This run uses the IHP SG13G2 PDK with a modified .lib file. The gates' delay, capacitance and power values were changed, so the results differ from those of the original IHP SG13G2. The other PDK files (.lef, .gds, wire RC) are unchanged.

===== src/rtl/scalar_product_stream_loader_pkg.sv =====
// Shared types and default sizing for the scalar-product loader and its engine benches.
package scalar_product_stream_loader_pkg;

    localparam int unsigned NBITS_DEF   = 4;
    localparam int unsigned NDATA_DEF   = 4;
    localparam int unsigned TIMEOUT_DEF = 64;

    typedef enum logic [1:0] {
        FILL,
        ISSUE,
        WAIT,
        RESULT
    } state_t;

endpackage


===== src/rtl/scalar_product_stream_loader.sv =====
// Streams element pairs into packed A/B vectors, kicks an external dot-product engine,
// and holds its result (or a timeout error) until the consumer takes it.
module scalar_product_stream_loader
    import scalar_product_stream_loader_pkg::*;
#(
    parameter int unsigned Nbits   = NBITS_DEF,
    parameter int unsigned Ndata   = NDATA_DEF,
    parameter int unsigned TIMEOUT = TIMEOUT_DEF
) (
    input  logic                   clk,
    input  logic                   reset,
    input  logic                   in_valid,
    output logic                   in_ready,
    input  logic [Nbits-1:0]       in_a,
    input  logic [Nbits-1:0]       in_b,
    output logic [Ndata*Nbits-1:0] A,
    output logic [Ndata*Nbits-1:0] B,
    output logic                   eng_start,
    input  logic                   eng_done,
    input  logic [2*Nbits-1:0]     eng_out,
    output logic                   res_valid,
    input  logic                   res_ready,
    output logic [2*Nbits-1:0]     res_data,
    output logic                   res_err
);

    localparam int unsigned CW = $clog2(Ndata) + 1;
    localparam int unsigned TW = $clog2(TIMEOUT) + 1;

    state_t        state;
    state_t        state_nxt;
    logic [CW-1:0] elem_cnt;
    logic [TW-1:0] wait_cnt;
    logic          xfer_c;
    logic          last_xfer_c;
    logic          timeout_c;

    assign xfer_c      = (state == FILL) && in_valid;
    assign last_xfer_c = xfer_c && (elem_cnt == CW'(Ndata - 1));
    assign timeout_c   = (wait_cnt == TW'(TIMEOUT - 1));

    // State register
    always_ff @(posedge clk or negedge reset) begin
        if (!reset) begin
            state <= FILL;
        end else begin
            state <= state_nxt;
        end
    end

    // Next-state logic
    always_comb begin
        state_nxt = state;
        unique case (state)
            FILL:    if (last_xfer_c) state_nxt = ISSUE;
            ISSUE:   state_nxt = WAIT;
            WAIT:    if (eng_done || timeout_c) state_nxt = RESULT;
            RESULT:  if (res_ready) state_nxt = FILL;
            default: state_nxt = FILL;
        endcase
    end

    // Handshake outputs registered from the next state so they track the state exactly
    always_ff @(posedge clk or negedge reset) begin
        if (!reset) begin
            in_ready  <= 1'b1;
            eng_start <= 1'b0;
            res_valid <= 1'b0;
        end else begin
            in_ready  <= (state_nxt == FILL);
            eng_start <= (state_nxt == ISSUE);
            res_valid <= (state_nxt == RESULT);
        end
    end

    // Lane fill: the k-th accepted pair lands in lane k
    always_ff @(posedge clk or negedge reset) begin
        if (!reset) begin
            A        <= '0;
            B        <= '0;
            elem_cnt <= '0;
        end else if (xfer_c) begin
            for (int k = 0; k < int'(Ndata); k++) begin
                if (elem_cnt == CW'(k)) begin
                    A[k*Nbits +: Nbits] <= in_a;
                    B[k*Nbits +: Nbits] <= in_b;
                end
            end
            if (last_xfer_c) begin
                elem_cnt <= '0;
            end else begin
                elem_cnt <= elem_cnt + CW'(1);
            end
        end
    end

    // Wait-cycle counter and result capture; a done on the final wait cycle beats the timeout
    always_ff @(posedge clk or negedge reset) begin
        if (!reset) begin
            wait_cnt <= '0;
            res_data <= '0;
            res_err  <= 1'b0;
        end else if (state == WAIT) begin
            wait_cnt <= wait_cnt + TW'(1);
            if (eng_done) begin
                res_data <= eng_out;
                res_err  <= 1'b0;
            end else if (timeout_c) begin
                res_data <= '0;
                res_err  <= 1'b1;
            end
        end else begin
            wait_cnt <= '0;
        end
    end

endmodule


===== config.mk =====
export PLATFORM = ihp-sg13g2
export DESIGN_NAME = scalar_product_stream_loader
export DESIGN_NICKNAME = d
export VERILOG_FILES = /design/src/rtl/scalar_product_stream_loader_pkg.sv /design/src/rtl/scalar_product_stream_loader.sv
export SDC_FILE = /design/constraint.sdc
export NUM_CORES = 1
export LEC_CHECK = 0
export BUFFER_PORTS_ARGS = -buffer_cell sg13g2_buf_2
export CAP_MARGIN = 40
export CORE_UTILIZATION = 57
export DETAILED_ROUTE_END_ITERATION = 6
export GPL_ROUTABILITY_DRIVEN = 0
export LIB_FILES = /design/modified/sg13g2_stdcell_typ_1p20V_25C.lib
export PLACE_DENSITY = 0.87
export SYNTH_ARGS = -nofsm -noshare
export SYNTH_HDL_FRONTEND = slang
export SYNTH_SLANG_ARGS = --single-unit

===== constraint.sdc =====
create_clock -name clk -period 1 [get_ports clk]
set_input_delay 0.05 -clock clk [delete_from_list [all_inputs] [get_ports clk]]
set_output_delay 0.05 -clock clk [all_outputs]
set_load 0.03 [all_outputs]

===== ihp-sg13g2_excerpts/config.mk =====
# From ihp-sg13g2/config.mk (excerpt)
# A value set with ?= is a default, which the design's own settings replace.
export DONT_USE_CELLS += \
sg13g2_lgcp_1 \
sg13g2_sighold \
sg13g2_slgcp_1 \
sg13g2_dfrbp_2
export IO_PLACER_V ?= Metal2
export IO_PLACER_H ?= Metal3
export CORE_MARGIN ?= 17.5
export PLACE_DENSITY ?= 0.65
export MIN_ROUTING_LAYER    ?= Metal2
export MAX_ROUTING_LAYER    ?= Metal5

===== ihp-sg13g2_excerpts/tech.lef =====
# From ihp-sg13g2/lef/sg13g2_tech.lef (excerpt)
LAYER Metal2
  TYPE ROUTING ;
  DIRECTION VERTICAL ;
  PITCH 0.48 ;
  WIDTH 0.20 ;
END Metal2
LAYER Metal3
  TYPE ROUTING ;
  DIRECTION HORIZONTAL ;
  PITCH 0.42 ;
  WIDTH 0.20 ;
END Metal3
LAYER Metal4
  TYPE ROUTING ;
  DIRECTION VERTICAL ;
  PITCH 0.48 ;
  WIDTH 0.20 ;
END Metal4
LAYER Metal5
  TYPE ROUTING ;
  DIRECTION HORIZONTAL ;
  PITCH 0.42 ;
  WIDTH 0.20 ;
END Metal5
# From ihp-sg13g2/lef/sg13g2_stdcell.lef (excerpt)
SITE CoreSite
  CLASS CORE ;
  SIZE 0.48 BY 3.78 ;
END CoreSite

===== ihp-sg13g2_excerpts/setRC.tcl =====
# From ihp-sg13g2/setRC.tcl (excerpt)
# Resistance in kohm and capacitance in pF, per um of wire. Final timing uses extracted values instead.
set_layer_rc -layer Metal2 -resistance 2.53519E-03 -capacitance 1.69121E-04
set_layer_rc -layer Metal3 -resistance 1.54329E-03 -capacitance 1.82832E-04
set_layer_rc -layer Metal4 -resistance 6.31424E-04 -capacitance 1.66454E-04
set_layer_rc -layer Metal5 -resistance 6.84051E-04 -capacitance 8.57431E-05
set_wire_rc -signal -resistance 2.07259E-03 -capacitance 1.73072E-04
set_wire_rc -clock -resistance 2.48603E-03 -capacitance 1.44812E-04

===== ihp-sg13g2_excerpts/modified/cells.lib =====
/* Modified .lib (not the original IHP SG13G2 values) */
/* An excerpt, not the whole library; the values are the modified ones that the flow read. It holds,
   for a selection of cell families, the type with the most total area after synthesis (run 1). It
   also covers part of the worst setup path after layout (run 1). Delay tables are given for some
   arcs of that path, cut to the rows and columns near its slews and loads. Of an arc's conditions,
   only those that set its delay on the path are kept. The other tables are samples, cut to their
   first index points. Other cells, attributes and tables are omitted. */
/* /design/modified/sg13g2_stdcell_typ_1p20V_25C.lib (modified) */
library (sg13g2_stdcell_typ_1p20V_25C) {
  delay_model : table_lookup;
  capacitive_load_unit (1,pf);
  leakage_power_unit : "1pW";
  time_unit : "1ns";
  voltage_unit : "1V";
  input_threshold_pct_fall : 50;
  input_threshold_pct_rise : 50;
  nom_voltage : 1.2;
  output_threshold_pct_fall : 50;
  output_threshold_pct_rise : 50;
  slew_lower_threshold_pct_fall : 20;
  slew_lower_threshold_pct_rise : 20;
  slew_upper_threshold_pct_fall : 80;
  slew_upper_threshold_pct_rise : 80;
  power_lut_template (POWER_7x7ds1) {
    variable_1 : input_transition_time;
    variable_2 : total_output_net_capacitance;
  }
  lu_table_template (TIMING_DELAY_7x7ds1) {
    variable_1 : input_net_transition;
    variable_2 : total_output_net_capacitance;
  }
  power_lut_template (passive_POWER_7x1ds1) {
    variable_1 : input_transition_time;
  }
  cell (sg13g2_a21oi_1) {
    area : 9.072;
    cell_leakage_power : 74.41;
    pin (Y) {
      direction : "output";
      function : "!((A1*A2)+B1)";
      timing () {
        related_pin : "A1";
        timing_sense : negative_unate;
        timing_type : combinational;
        cell_rise (TIMING_DELAY_7x7ds1) {
          index_1 ("0.0186, 0.0966");
          index_2 ("0.001, 0.0234");
          values ( \
            "0.0243933, 0.0929256", \
            "0.0377769, 0.109804" \
          );
        }
      }
    }
    pin (A1) {
      direction : "input";
      capacitance : 0.00328517;
    }
    pin (A2) {
      direction : "input";
      capacitance : 0.00332394;
    }
    pin (B1) {
      direction : "input";
      capacitance : 0.00313734;
    }
  }
  cell (sg13g2_and2_1) {
    area : 9.072;
    cell_leakage_power : 148.619;
    pin (X) {
      direction : "output";
      function : "(A*B)";
      timing () {
        related_pin : "A";
        timing_sense : positive_unate;
        timing_type : combinational;
        cell_rise (TIMING_DELAY_7x7ds1) {
          index_1 ("0.0186, 0.0966, 0.174");
          index_2 ("0.001, 0.0234, 0.039");
          values ( \
            "0.0371266, 0.0756459, 0.10012", \
            "0.0551528, 0.0942172, 0.118648", \
            "0.0669822, 0.106509, 0.131067" \
          );
        }
      }
    }
    pin (A) {
      direction : "input";
      capacitance : 0.00203405;
    }
    pin (B) {
      direction : "input";
      capacitance : 0.0020289;
    }
  }
  cell (sg13g2_buf_2) {
    area : 9.072;
    pin (X) {
      direction : "output";
      function : "A";
      timing () {
        related_pin : "A";
        timing_sense : positive_unate;
        timing_type : combinational;
        cell_fall (TIMING_DELAY_7x7ds1) {
          index_1 ("0.0966, 0.174");
          index_2 ("0.001, 0.0468");
          values ( \
            "0.0700767, 0.115307", \
            "0.087251, 0.133853" \
          );
        }
      }
    }
    pin (A) {
      direction : "input";
      capacitance : 0.00206922;
    }
  }
  cell (sg13g2_buf_4) {
    area : 14.5152;
    cell_leakage_power : 354.222;
    pin (X) {
      direction : "output";
      function : "A";
    }
    pin (A) {
      direction : "input";
      capacitance : 0.0029247;
    }
  }
  cell (sg13g2_dfrbpq_1) {
    area : 48.9888;
    cell_leakage_power : 413.518;
    pin (Q) {
      direction : "output";
      function : "IQ";
      timing () {
        related_pin : "CLK";
        timing_sense : non_unate;
        timing_type : rising_edge;
        cell_fall (TIMING_DELAY_7x7ds1) {
          index_1 ("0.0186, 0.0966");
          index_2 ("0.0234, 0.039, 0.0648");
          values ( \
            "0.150565, 0.175486, 0.216618", \
            "0.177734, 0.202754, 0.243865" \
          );
        }
      }
    }
    pin (CLK) {
      direction : "input";
      capacitance : 0.00282507;
      internal_power () {
        rise_power (passive_POWER_7x1ds1) {
          index_1 ("0.0186, 0.0966");
          values ( \
            "0.0127038, 0.0122596" \
          );
        }
      }
    }
    pin (D) {
      direction : "input";
      capacitance : 0.00144801;
    }
    pin (RESET_B) {
      direction : "input";
      capacitance : 0.00518839;
    }
    ff (IQ,IQN) {
      clear : "RESET_B'";
      clocked_on : "CLK";
      next_state : "D";
    }
  }
  cell (sg13g2_inv_1) {
    area : 5.4432;
    cell_leakage_power : 68.0435;
    pin (Y) {
      direction : "output";
      function : "!(A)";
      timing () {
        related_pin : "A";
        timing_sense : negative_unate;
        timing_type : combinational;
        cell_rise (TIMING_DELAY_7x7ds1) {
          index_1 ("0.0186, 0.0966");
          index_2 ("0.001, 0.0234");
          values ( \
            "0.0111049, 0.0458443", \
            "0.02151, 0.0687847" \
          );
        }
      }
    }
    pin (A) {
      direction : "input";
      capacitance : 0.00309685;
    }
  }
  cell (sg13g2_mux2_1) {
    area : 18.144;
    cell_leakage_power : 214.315;
    pin (X) {
      direction : "output";
      function : "(!S*A0)+(S*A1)";
      timing () {
        related_pin : "S";
        timing_sense : negative_unate;
        timing_type : combinational;
        when : "(A0 * !A1)";
        cell_rise (TIMING_DELAY_7x7ds1) {
          index_1 ("0.0186, 0.0966");
          index_2 ("0.001, 0.0234");
          values ( \
            "0.0624035, 0.0997942", \
            "0.080386, 0.117833" \
          );
        }
      }
      internal_power () {
        related_pin : "S";
        rise_power (POWER_7x7ds1) {
          index_1 ("0.0186, 0.0966");
          index_2 ("0.001, 0.0234, 0.039");
          values ( \
            "0.011709, 0.0122, 0.0122355", \
            "0.0115912, 0.0120573, 0.0121326" \
          );
        }
      }
    }
    pin (A0) {
      direction : "input";
      capacitance : 0.00233566;
    }
    pin (A1) {
      direction : "input";
      capacitance : 0.00242307;
    }
    pin (S) {
      direction : "input";
      capacitance : 0.00424226;
    }
  }
  cell (sg13g2_nand3_1) {
    area : 9.072;
    cell_leakage_power : 64.5168;
    pin (Y) {
      direction : "output";
      function : "!(A*B*C)";
      internal_power () {
        related_pin : "C";
        rise_power (POWER_7x7ds1) {
          index_1 ("0.0186, 0.0966");
          index_2 ("0.001, 0.0234");
          values ( \
            "0.0024215, 0.00243378", \
            "0.00220291, 0.00232392" \
          );
        }
      }
    }
    pin (A) {
      direction : "input";
      capacitance : 0.0024478;
    }
    pin (B) {
      direction : "input";
      capacitance : 0.00255807;
    }
    pin (C) {
      direction : "input";
      capacitance : 0.00253229;
    }
  }
  cell (sg13g2_nand4_1) {
    area : 10.8864;
    pin (Y) {
      direction : "output";
      function : "!(A*B*C*D)";
      timing () {
        related_pin : "C";
        timing_sense : negative_unate;
        timing_type : combinational;
        cell_fall (TIMING_DELAY_7x7ds1) {
          index_1 ("0.0966, 0.174");
          index_2 ("0.001, 0.0234, 0.039");
          values ( \
            "0.07863, 0.215327, 0.30752", \
            "0.0920722, 0.234878, 0.327591" \
          );
        }
      }
    }
    pin (A) {
      direction : "input";
      capacitance : 0.00244038;
    }
    pin (B) {
      direction : "input";
      capacitance : 0.00255879;
    }
    pin (C) {
      direction : "input";
      capacitance : 0.00257471;
    }
    pin (D) {
      direction : "input";
      capacitance : 0.00254944;
    }
  }
  cell (sg13g2_nor2_2) {
    area : 10.8864;
    pin (Y) {
      direction : "output";
      function : "!(A+B)";
      timing () {
        related_pin : "A";
        timing_sense : negative_unate;
        timing_type : combinational;
        cell_rise (TIMING_DELAY_7x7ds1) {
          index_1 ("0.0186, 0.0966, 0.174");
          index_2 ("0.0234, 0.039, 0.0648");
          values ( \
            "0.0945207, 0.134888, 0.201354", \
            "0.121839, 0.162915, 0.229758", \
            "0.14305, 0.186522, 0.254695" \
          );
        }
      }
    }
    pin (A) {
      direction : "input";
      capacitance : 0.00452659;
    }
    pin (B) {
      direction : "input";
      capacitance : 0.00437137;
    }
  }
  cell (sg13g2_nor2b_1) {
    area : 9.072;
    cell_leakage_power : 117.232;
    pin (Y) {
      direction : "output";
      function : "!(A+!B_N)";
    }
    pin (A) {
      direction : "input";
      capacitance : 0.00228031;
    }
    pin (B_N) {
      direction : "input";
      capacitance : 0.00176743;
    }
  }
  cell (sg13g2_o21ai_1) {
    area : 9.072;
    cell_leakage_power : 112.71;
    pin (Y) {
      direction : "output";
      function : "!((A1+A2)*B1)";
      timing () {
        related_pin : "A1";
        timing_sense : negative_unate;
        timing_type : combinational;
        cell_rise (TIMING_DELAY_7x7ds1) {
          index_1 ("0.0186, 0.0966");
          index_2 ("0.001, 0.0234");
          values ( \
            "0.0474575, 0.158775", \
            "0.0676973, 0.181783" \
          );
        }
      }
    }
    pin (A1) {
      direction : "input";
      capacitance : 0.00343898;
    }
    pin (A2) {
      direction : "input";
      capacitance : 0.00340741;
    }
    pin (B1) {
      direction : "input";
      capacitance : 0.00327382;
    }
  }
  cell (sg13g2_or4_1) {
    area : 14.5152;
    cell_leakage_power : 152.654;
    pin (X) {
      direction : "output";
      function : "(A+B+C+D)";
      timing () {
        related_pin : "A";
        timing_sense : positive_unate;
        timing_type : combinational;
        cell_rise (TIMING_DELAY_7x7ds1) {
          index_1 ("0.0186, 0.0966, 0.174");
          index_2 ("0.001, 0.0234, 0.039");
          values ( \
            "0.032424, 0.0658517, 0.0870605", \
            "0.0531024, 0.0864566, 0.107673", \
            "0.0673915, 0.101339, 0.122477" \
          );
        }
      }
    }
    pin (A) {
      direction : "input";
      capacitance : 0.00201852;
    }
    pin (B) {
      direction : "input";
      capacitance : 0.00194778;
    }
    pin (C) {
      direction : "input";
      capacitance : 0.00192222;
    }
    pin (D) {
      direction : "input";
      capacitance : 0.00185819;
    }
  }
  cell (sg13g2_xnor2_1) {
    area : 14.5152;
    cell_leakage_power : 124.651;
    pin (Y) {
      direction : "output";
      function : "!(A^B)";
      timing () {
        related_pin : "A";
        timing_sense : non_unate;
        timing_type : combinational;
        cell_rise (TIMING_DELAY_7x7ds1) {
          index_1 ("0.0186, 0.0966");
          index_2 ("0.001, 0.0234");
          values ( \
            "0.0315497, 0.108121", \
            "0.0475239, 0.126778" \
          );
        }
      }
    }
    pin (A) {
      direction : "input";
      capacitance : 0.0053407;
    }
    pin (B) {
      direction : "input";
      capacitance : 0.00483389;
    }
  }
}

(results with the modified .lib)
Word-level counts from Yosys, hierarchy flattened
Cells that the tools add are included.
{ "totals": {"register_bits": 56, "input_bits": 21} }
{ "classes": {"add_sub_neg": 2, "eq_ne": 9, "muxes": 10, "n_reduce_logical": 12} }
{ "ops": {"columns": ["operator", "count"], "rows": [
  ["8-bit two-way mux", 2],
  ["2-bit AND reduction", 5],
  ["2-bit case mux with 4 select lines", 1],
  ["7-bit by 1-bit adder with 7-bit output (second input constant)", 1],
  ["7-bit by 6-bit equality test with 1-bit output (second input constant)", 1],
  ["7-bit two-way mux", 1],
  ["2-bit equality test (second input constant)", 3],
  ["3-bit by 2-bit equality test with 1-bit output (second input constant)", 2],
  ["2-bit two-way mux", 3],
  ["2-bit by 1-bit equality test with 1-bit output (second input constant)", 2],
  ["2-bit zero test", 2],
  ["3-bit by 1-bit adder with 3-bit output (second input constant)", 1],
  ["3-bit by 1-bit equality test with 1-bit output (second input constant)", 1],
  ["3-bit zero test", 1],
  ["3-bit two-way mux", 1],
  ["1-bit logical AND", 2],
  ["1-bit two-way mux", 2],
  ["2-bit nonzero test", 1],
  ["1-bit logical OR", 1]
]} }

Longest topological paths before layout
Gate-level depths: netlist (run 1).
{ "logic_depth": {"word_depth": 6, "mapped_depth": 5, "mapped_depth_nobuf": 4} }

Worst setup path after synthesis (run 1)
Ideal clock, no wire load.
{ "synth_path": {"path_kind": "reg-to-reg", "startpoint": "register state[0]", "endpoint": "register A[0]", "t_arrival_ns": 0.453, "t_required_ns": 0.916, "path_slack_ns": 0.463, "path_stages_with_launch": 5, "n_path_buf": 1, "path_cell_list": "dfrbpq_1 -> or2_1 -> nor4_2 -> buf_2 -> mux2_1"} }
{ "synth_between": {"elab_chain_len": 3} }
{ "synth_rtl": {"columns": ["element", "line", "source"], "rows": [
  ["from (decl)", "scalar_product_stream_loader.sv:30", "state_t state;"],
  ["from (signal assigned)", "scalar_product_stream_loader.sv:47", "state <= state_nxt;"],
  ["2-bit zero test", "scalar_product_stream_loader.sv:38", "assign xfer_c = (state == FILL) && in_valid;"],
  ["1-bit logical AND", "scalar_product_stream_loader.sv:38", null],
  ["2-bit AND reduction (no line)", null, null],
  ["to (signal, indexed assignment)", "scalar_product_stream_loader.sv:85", "A[k*Nbits +: Nbits] <= in_a;"],
  ["to (decl)", "scalar_product_stream_loader.sv:16", "output logic [Ndata*Nbits-1:0] A,"]
]} }
Every way passes these cells.
A chain may end at the register's enable or synchronous reset.

Final worst setup path (run 1)
{ "layout_path": {"startpoint": "register state[0]", "endpoint": "register A[13]"} }
The elaborated chain is that of the path after synthesis.

Use of the excerpt's cells after synthesis (run 1)
{ "synth_cells_by_type": {"columns": ["cell", "count", "area_um2"], "rows": [
  ["dfrbpq_1", 56, 2743.4],
  ["mux2_1", 32, 580.6],
  ["nand3_1", 18, 163.3],
  ["nor2b_1", 11, 99.8],
  ["o21ai_1", 11, 99.8],
  ["xnor2_1", 4, 58.1],
  ["nand4_1", 5, 54.4],
  ["buf_4", 3, 43.5],
  ["buf_2", 4, 36.3],
  ["inv_1", 6, 32.7],
  ["and2_1", 3, 27.2],
  ["a21oi_1", 2, 18.1],
  ["or4_1", 1, 14.5],
  ["nor2_2", 1, 10.9],
  ["other types (13)", 33, 313.9],
  ["total", 190, 4296.5]
]} }

Worst setup path after layout (run 1), arc by arc
With extracted wires. A load is pins plus wire; the timer also models wire resistance, so a delay can differ from the table's value at that load.
{ "layout_launch": {"path_kind": "reg-to-reg", "launch_clk_at_ns": 0.1528} }
{ "layout_path_arcs": {"columns": ["cell", "arc", "edge_in_out", "input_wire_delay_ns", "in_slew_ns", "fanout", "load_pF", "arc_delay_ns", "t_out_ns"], "rows": [
  ["dfrbpq_1", "CLK to Q", "rise to fall", 0.0000, 0.0339, 6, 0.0262, 0.1600, 0.3128],
  ["nor2_2", "A to Y", "fall to rise", 0.0006, 0.0620, 6, 0.0283, 0.1223, 0.4357],
  ["nand4_1", "C to Y", "rise to fall", 0.0001, 0.1181, 4, 0.0154, 0.1709, 0.6067],
  ["buf_2", "A to X", "fall to fall", 0.0001, 0.1505, 7, 0.0458, 0.1267, 0.7335],
  ["mux2_1", "S to X", "fall to rise", 0.0009, 0.0611, 1, 0.0060, 0.0805, 0.8148]
]} }
{ "layout_path_end": {"t_arrival_ns": 0.8149, "t_required_ns": 1.0698, "path_slack_ns": 0.2549} }

(results with the modified .lib)
==> metrics, run 1 <==
GR Overflow Total 0; Max Freq 1342 MHz; CP peak stage delay 0.17 ns; Area Overhead vs Synth 17.95%; die span in x 121.8 µm; crit path time final 0.7451 ns; Mapped Nets 211; clock buffer depth 2; Die ar. 14840 µm²; CP max FO 7; fin worst setup slack 0.2549 ns; iteration-0 DRC count of the detailed router 114; Resized cells post-CTS 0; actual slew at the worst max-slew pin 0.1745 ns; H-tree depth 3; Seq/Total Area, Yosys 0.6385; Place WS 0.2813 ns; clock slew at reported path FFs 0.04 ns; register area 2743 µm²; hold_buf cts 0; Min-Delay Path Class in -> async; Routed WL 7919 µm; status completed; Final nets 298; arrival time at the worst endpoint 0.81 ns; peak supply drop 16.13 mV; Slew HR 0.9304; share of layout cells above drive strength 1 0.2764; top cell type's share of synthesized area 0.6385; Final Hold Fails 0; cts bufs inserted 9; max-fanout violation count 0; Multi-input gate area 1419 µm²; worst skew pair latency 0.15 ns; Setup crit start kind register; fill count 327; worst setup path category reg -> reg; CP Capture Type register; Starting Density 0.5980; clk sinks 56; CP max-delay cell nand4_1; largest net degree at the start of global routing 9; area leader, netlist dfrbpq_1; DRC Markers 0; total power 8884 µW; CP Cell Sequence nor2_2 > nand4_1 > buf_2 > mux2_1; Die Ht 121.8 µm; final setup violation count 0; Final Cycle Share 0.7451; Buf/Inv on CP 1; vias in the first global route 1738; I/O Pins 65; Routed WL per cell 28.80 µm; vias 1642; FF-to-FF path depth 4; most common cell after layout, fill and taps aside buf_2; Post-Syn Area per Cell 22.61 µm²; DP HPWL 6201 µm; Worst path depth 4; # rows 22; Clock Skews 0.004089 ns; CTS tree done; setup TNS 0 ns; core region area 7185 µm²; Ys Warns 1; IO Port Bufs 64; Overall Global Routing Usage 0.07619; Routed Antenna Nets 0; commonest non-fill, non-tap cells in the layout buf_2, dfrbpq_1, mux2_1, buf_1, nand3_1; Worst path top cell family by delay simple AND/OR/NAND/NOR gates; number of setup buffers added after CTS 0; RSZ-0062 raised after global routing false; mapped cell area 4296 µm²; synthesized instance count 190; FF+latch count, synth 56; number of well taps 0; Clock Tree Root buf_4; # diodes 0; initial antenna violation count 0; maxcap violations 0; DRT Pass-1 Iters 4; top_reg_cell synth dfrbpq_1; DR vias/cell 5.971; Worst Path Required 1.07 ns; leading post-synthesis cells by cell area dfrbpq_1, mux2_1, nand3_1; Max Slew Vio Count 0; Yosys cell types 27; first-pass GRT wire length 12000 µm; power per cell area 1753 nW/µm²; cell leakage power 0.1580 µW
==> kinds of logic after synthesis <==
kind of cell           count (synthesis)  synth area share
multiplexers                          32            0.1351
AO/OA/AOI/OAI                         15           0.03293
buffers and inverters                 16           0.03125
flip-flops                            56            0.6385
XOR/XNOR                               6           0.02027
AND/OR/NAND/NOR                       65            0.1419
==> power breakdown <==
| group | switching (µW) | internal (µW) |
|---|---|---|
| registers | 359 | 4970 |
| clock network | 432 | 417 |
| logic | 1410 | 1300 |
==> per-layer routing <==
metal,vias up,wire [µm],track usage,part of all wire
Metal2,724,4706,0.2170,0.59
Metal5,-,0,0,0
Metal3,46,2990,0.1011,0.38
Metal4,0,221,0.0006431,0.028
Metal1,872,-,-,-
==> worst paths after layout <==
check	start	endpoint	slack, ns
worst max-delay path	state[0]	A[13]	0.25
worst min-delay path	reset	res_data[0]	0.02
worst max register to register	state[0]	A[13]	0.25
worst min register to register	res_err	res_err	0.19
max in group asynchronous	reset	wait_cnt[4]	0.63
min in group clk	in_b[1]	B[13]	0.02
==> Yosys cell counts (2+ instances only) <==
library cell	n
nor2_1	6
nand3_1	18
mux2_1	32
buf_4	3
nand2_1	10
nand2b_1	3
nand4_1	5
buf_2	4
nand3b_1	2
nor2b_1	11
and2_1	3
o21ai_1	11
xnor2_1	4
dfrbpq_1	56
buf_1	3
xor2_1	2
inv_1	6
a21oi_1	2
==> final cells by class <==
| class | instances | share of cell area |
|---|---|---|
| Timing Repair Buffer | 86 | 0.1464 |
| Inverter | 6 | 0.006445 |
| Multi-Input combinational cell | 118 | 0.2800 |
| Sequential cell | 56 | 0.5414 |
| Clock buffer | 9 | 0.02578 |
==> metrics by stage <==
step	utilization	instances	hold WS, ns	area, µm²
final	0.7053	275	0.02326	5068
after global routing	0.7053	275	0.007977	5068
after CTS	0.7053	275	0.01659	5068
after detailed placement	0.6871	266	0.1819	4937
after global placement	0.6871	266	0.1779	4937
after floorplan	-	190	0.1198	4297
==> flip-flops by register name (all words and copies together), names as in the netlist <==
name and cells:
A 16, B 16, elem_cnt 3, eng_start 1, in_ready 1, res_data 8
res_err 1, res_valid 1, state 2, wait_cnt 7
No activity file was read; power rests on OpenSTA's default activity.
==> inputs of run 2 (changes only) <==
--- a/config.mk
+++ b/config.mk
@@ -7,11 +7,11 @@
 export LEC_CHECK = 0
 export BUFFER_PORTS_ARGS = -buffer_cell sg13g2_buf_2
 export CAP_MARGIN = 40
-export CORE_UTILIZATION = 57
+export CORE_UTILIZATION = 53
 export DETAILED_ROUTE_END_ITERATION = 6
 export GPL_ROUTABILITY_DRIVEN = 0
 export LIB_FILES = /design/modified/sg13g2_stdcell_typ_1p20V_25C.lib
-export PLACE_DENSITY = 0.87
+export PLACE_DENSITY = 0.82
 export SYNTH_ARGS = -nofsm -noshare
 export SYNTH_HDL_FRONTEND = slang
 export SYNTH_SLANG_ARGS = --single-unit
==> constraint.sdc (replaced) <==
create_clock -name clk -period 0.8 [get_ports clk]
set_input_delay 0.04 -clock clk [delete_from_list [all_inputs] [get_ports clk]]
set_output_delay 0.04 -clock clk [all_outputs]
set_load 0.03 [all_outputs]
(results with the modified .lib)
==> run 2 against run 1 <==
  * Combinational power increased by 24%
  * Total power increased by 24%
  * Clock power increased by 25%
  * Largest power group unchanged
==> metrics, run 2 (synthesis results as in run 1) <==
setup TNS 0 ns; Die ar. 15630 µm²; Routed Antenna Nets 0; Die Ht 125.0 µm; Metal2 WL 4251 µm; worst skew pair latency 0.15 ns; Clock Skews 0.003648 ns; switching share of total power 0.2426; Routed WL per cell 27.09 µm; final setup violation count 0; CP max-delay cell dfrbpq_1; Worst path top cell family by delay simple AND/OR/NAND/NOR gates; RSZ-0062 raised after global routing false; iteration-0 DRC count of the detailed router 58; status completed; FF-to-FF path depth 4; first-pass GRT wire length 11850 µm; most common cell after layout, fill and taps aside buf_2; Area Overhead vs Synth 17.99%; CP Capture Type register; power per cell area 2178 nW/µm²; Max Slew Vio Count 0; peak supply drop 13.05 mV; # placed instances 266; sequential share of power 0.600; Max Freq 1495 MHz; crit path time final 0.6690 ns; Worst path depth 4; DR vias/cell 5.938; I/O Pins 65; actual slew at the worst max-slew pin 0.1800 ns; share of layout cells above drive strength 1 0.2800; cell area after layout 5069 µm²; vias in the first global route 1761; H-tree depth 3; area post-placement 4939 µm²; clk sinks 56; # rows 23; cell leakage power 0.1984 µW; Setup crit start kind register; arrival time at the worst endpoint 0.74 ns; CTS tree done; vias 1633; Place WS 0.1520 ns; IO Port Bufs 64; commonest non-fill, non-tap cells in the layout buf_2, dfrbpq_1, mux2_1, buf_1, nand3_1; Final Cycle Share 0.8362; die span in x 125.0 µm; hold depth 2; Clock Power Share 0.096; WHS 0.01559 ns; maxcap violations 0; Final Hold Fails 0; number of setup buffers added after CTS 0; Starting Density 0.5506; CP max FO 6; fill count 360; core region area 7804 µm²; initial antenna violation count 0; max-fanout violation count 0; DRT Pass-1 Iters 4; Routed WL 7449 µm; Comb pwr share 0.304; Resized cells post-CTS 0; clock slew at reported path FFs 0.04 ns; largest net degree at the start of global routing 9; GR Overflow Total 0; Final nets 298; Post-Layout Cell Count 275; routed length on Metal3 3085 µm; internal power 8363 µW; P_sw 2679 µW; leading registers by flop count A: 16 flops, B: 16 flops, res_data: 8 flops; worst setup path category reg -> reg; CP Cell Sequence nor2_2 > nand4_1 > buf_1 > mux2_1; cts bufs inserted 9; Slew HR 0.9282; Min-Delay Path Class in -> reg; DRC Markers 0; CP peak stage delay 0.15 ns; Clock Tree Root buf_4; DP HPWL 5948 µm; Worst Path Required 0.87 ns; number of well taps 0; Buf/Inv on CP 1; fin worst setup slack 0.1310 ns; clock buffer depth 2; Overall Global Routing Usage 0.06912; WL Metal4 112 µm; hold_buf cts 0; # diodes 0
run 2: cell types whose count changed in the layout (fill, tap and decap cells not counted):
cell | previous run | this run
buf_1 | 21 | 20
buf_2 | 65 | 66
run 2: worst paths after layout:
path                           from           to  slack [ns]
max in group asynchronous     reset  res_data[5]        0.48
hold reg to reg             res_err      res_err        0.19
setup / recovery           state[0]        B[15]        0.13
setup reg to reg           state[0]        B[15]        0.13
min in group asynchronous     reset         B[1]        0.04
hold / removal              in_b[2]        B[14]        0.02
run 2: power groups by stage:
stage	Clock, µW	Sequential, µW	Combinational (µW)
after detailed placement	0	6680	3400
after global placement	0	6640	3350
after CTS	1080	6640	3410
after global routing	1190	6760	3600
final	1060	6630	3360
after floorplan	0	7520	1220
run 2: metrics by stage:
stage	util	total power, µW
detailed placement	0.6329	10080
global placement	0.6329	9989
finish	0.6496	11040
floorplan	-	8741
CTS	0.6496	11130
global route	0.6496	11550
run 2: routing by layer:
metal	track usage	share of wire	up-vias
Metal5	0	0	-
Metal4	0	0.015	0
Metal3	0.09699	0.41	23
Metal2	0.1918	0.57	738
Metal1	-	-	872
run 2: area by class of cell:
cell class	count	area [µm²]	area share
repair buffers	86	743.9	0.1467
multi-input cells	118	1419	0.2799
clock buffers	9	130.6	0.02577
flip-flops and latches	56	2743	0.5412
inverters	6	32.66	0.006442
run 2: worst register-to-register path, stage by stage, from the launching register on:
cell and delay (ns):
dfrbpq_1 0.15, nor2_2 0.10, nand4_1 0.13, buf_1 0.13, mux2_1 0.08
==> inputs of run 3 (changes only) <==
--- a/config.mk
+++ b/config.mk
@@ -5,13 +5,14 @@
 export SDC_FILE = /design/constraint.sdc
 export NUM_CORES = 1
 export LEC_CHECK = 0
+export ABC_AREA = 1
 export BUFFER_PORTS_ARGS = -buffer_cell sg13g2_buf_2
 export CAP_MARGIN = 40
-export CORE_UTILIZATION = 53
+export CORE_UTILIZATION = 52
 export DETAILED_ROUTE_END_ITERATION = 6
 export GPL_ROUTABILITY_DRIVEN = 0
 export LIB_FILES = /design/modified/sg13g2_stdcell_typ_1p20V_25C.lib
-export PLACE_DENSITY = 0.82
+export PLACE_DENSITY = 0.81
 export SYNTH_ARGS = -nofsm -noshare
 export SYNTH_HDL_FRONTEND = slang
 export SYNTH_SLANG_ARGS = --single-unit
(results with the modified .lib)
==> run 3 against run 2 <==
  * Die area shrank 2.4%
  * Clock power is essentially flat
  * Cell count grew 12%
  * Worst hold slack lost 0.0071 ns
==> metrics, run 3 <==
status completed; total power 11050 µW; number of well taps 0; Slew HR 0.9351; FF+latch count, synth 56; initial antenna violation count 0; largest net degree at the start of global routing 9; final core utilization 0.6481; CTS tree done; actual slew at the worst max-slew pin 0.1627 ns; DRT Pass-1 Iters 3; worst setup path category reg -> reg; most used cell, CP buf_1; register area 2743 µm²; Overall Global Routing Usage 0.06740; CP Cell Sequence nand3b_1 > buf_1 > nor3_2 > buf_1 > nor2_1 > a21oi_1; Mapped Nets 229; top_reg_cell synth dfrbpq_1; DP HPWL 5793 µm; DR vias/cell 5.578; mapped cell area 4077 µm²; Routed Antenna Nets 0; Clock Tree Root buf_4; commonest non-fill, non-tap cells in the layout buf_2, dfrbpq_1, inv_1, nand2_1, buf_1; fin worst setup slack 0.04939 ns; maxcap violations 0; core region area 7637 µm²; die span in x 123.5 µm; vias 1718; top-count cell post-synth dfrbpq_1; area leader, netlist dfrbpq_1; top post-synthesis cells by count dfrbpq_1, inv_1, nand2_1; CP max FO 8; Max Freq 1332 MHz; synthesized instance count 208; Routed WL 7472 µm; iteration-0 DRC count of the detailed router 102; CP Capture Type register; Place WS 0.07131 ns; Worst Path Required 0.87 ns; Min-Delay Path Class in -> reg; IO Port Bufs 64; first-pass GRT wire length 11400 µm; clock slew at reported path FFs 0.04 ns; share of layout cells above drive strength 1 0.2695; Die ar. 15260 µm²; Routed WL per cell 24.26 µm; clk sinks 56; # rows 23; Seq/Total Area, Yosys 0.6729; final setup violation count 0; # diodes 0; fill count 373; Max Slew Vio Count 0; leading post-synthesis cells by cell area dfrbpq_1, a21oi_1, nand2_1; peak supply drop 44.95 mV; DRC Markers 0; Final Cycle Share 0.9383; Clock Skews 0.004018 ns; Multi-input gate area 997.9 µm²; Die Ht 123.5 µm; WHS 0.008510 ns; GR Overflow Total 0; power per cell area 2233 nW/µm²; Setup crit start kind register; I/O Pins 65; cts bufs inserted 9; Area Overhead vs Synth 21.41%; arrival time at the worst endpoint 0.82 ns; Final nets 331; H-tree depth 3; crit path time final 0.7506 ns; Yosys cell types 22; vias in the first global route 1721; CP peak stage delay 0.15 ns; Ys Warns 1; top cell type's share of synthesized area 0.6729; worst skew pair latency 0.15 ns; Final Hold Fails 0; Post-Syn Area per Cell 19.60 µm²; CP max-delay cell dfrbpq_1; cell leakage power 0.1929 µW; Starting Density 0.5339; max-fanout violation count 0; most common cell after layout, fill and taps aside buf_2; clock buffer depth 2; leading registers by flop count A: 16 flops, B: 16 flops, res_data: 8 flops
run 3: changes by cell type in the layout (fill, tap and decap cells not counted), sizes merged, moves of 4 or more:
cell         previous run  this run
mux2                   32         0
nand2                  10        25
nand4                   5         1
nor2b                  11         1
inv                     6        34
nor2                    7        22
dlygate4sd3             0         6
a21oi                   2        22
a22oi                   1         8
nand3                  18         3
buf                    95       101
o21ai                  11        17
run 3: layout make-up:
class,count,share of cell area
inverter,34,0.03776
multi-input combinational,111,0.2016
clock buffer,9,0.02639
sequential,56,0.5543
timing repair buffer,98,0.1800
run 3: kinds of logic after synthesis:
| group | after synthesis | share of synthesized area |
|---|---|---|
| buffers and inverters | 41 | 0.08323 |
| xor gates and xnor gates | 4 | 0.01424 |
| and+or+nand+nor | 60 | 0.1215 |
| AOI/OAI and AO/OA | 47 | 0.1081 |
| DFF | 56 | 0.6729 |
run 3: report_power, final:
group	switching [µW]	total (µW)	internal, µW
clock network	534	1060	521
registers	364	6690	6330
logic	1980	3300	1320
run 3: layer usage:
metal | track usage | vias to the layer above | routed length, µm
Metal5 | 0 | - | 0
Metal2 | 0.1893 | 791 | 4418
Metal4 | 0 | 0 | 96
Metal3 | 0.09298 | 11 | 2958
Metal1 | - | 916 | -
run 3: critical path: cells and delay by family (launching register included):
| family | cells | cell delay, ns |
|---|---|---|
| AOI/OAI and AO/OA | 1 | 0.04 |
| buffers and inverters | 2 | 0.22 |
| DFF | 1 | 0.15 |
| and+or+nand+nor | 3 | 0.27 |
run 3: timing repair:
item | in CTS | in global routing
setup endpoints to repair | 0 | 7
hold endpoints to repair | 6 | 0
resized for setup | 0 | 1
setup buffers | 0 | 3
hold buffers | 6 | 0
run 3: stage by stage:
step	cell area (µm²)	instances	TNS (ns)
6_report	4950	308	0
5_1_grt	4950	308	-0.1464
3_3_place_gp	4696	290	0
2_1_floorplan	4077	208	0
4_1_cts	4924	305	0
3_5_place_dp	4696	290	0
run 3: final timing paths:
path,startpoint,endpoint,slack [ns],depth (start not counted)
setup / recovery,state[0],B[0],0.05,6
hold / removal,eng_out[3],res_data[3],0.009,3
setup reg to reg,state[0],B[0],0.05,6
hold reg to reg,elem_cnt[0],elem_cnt[0],0.19,1
max in group asynchronous,reset,state[0],0.52,3
min in group asynchronous,reset,B[2],0.04,1
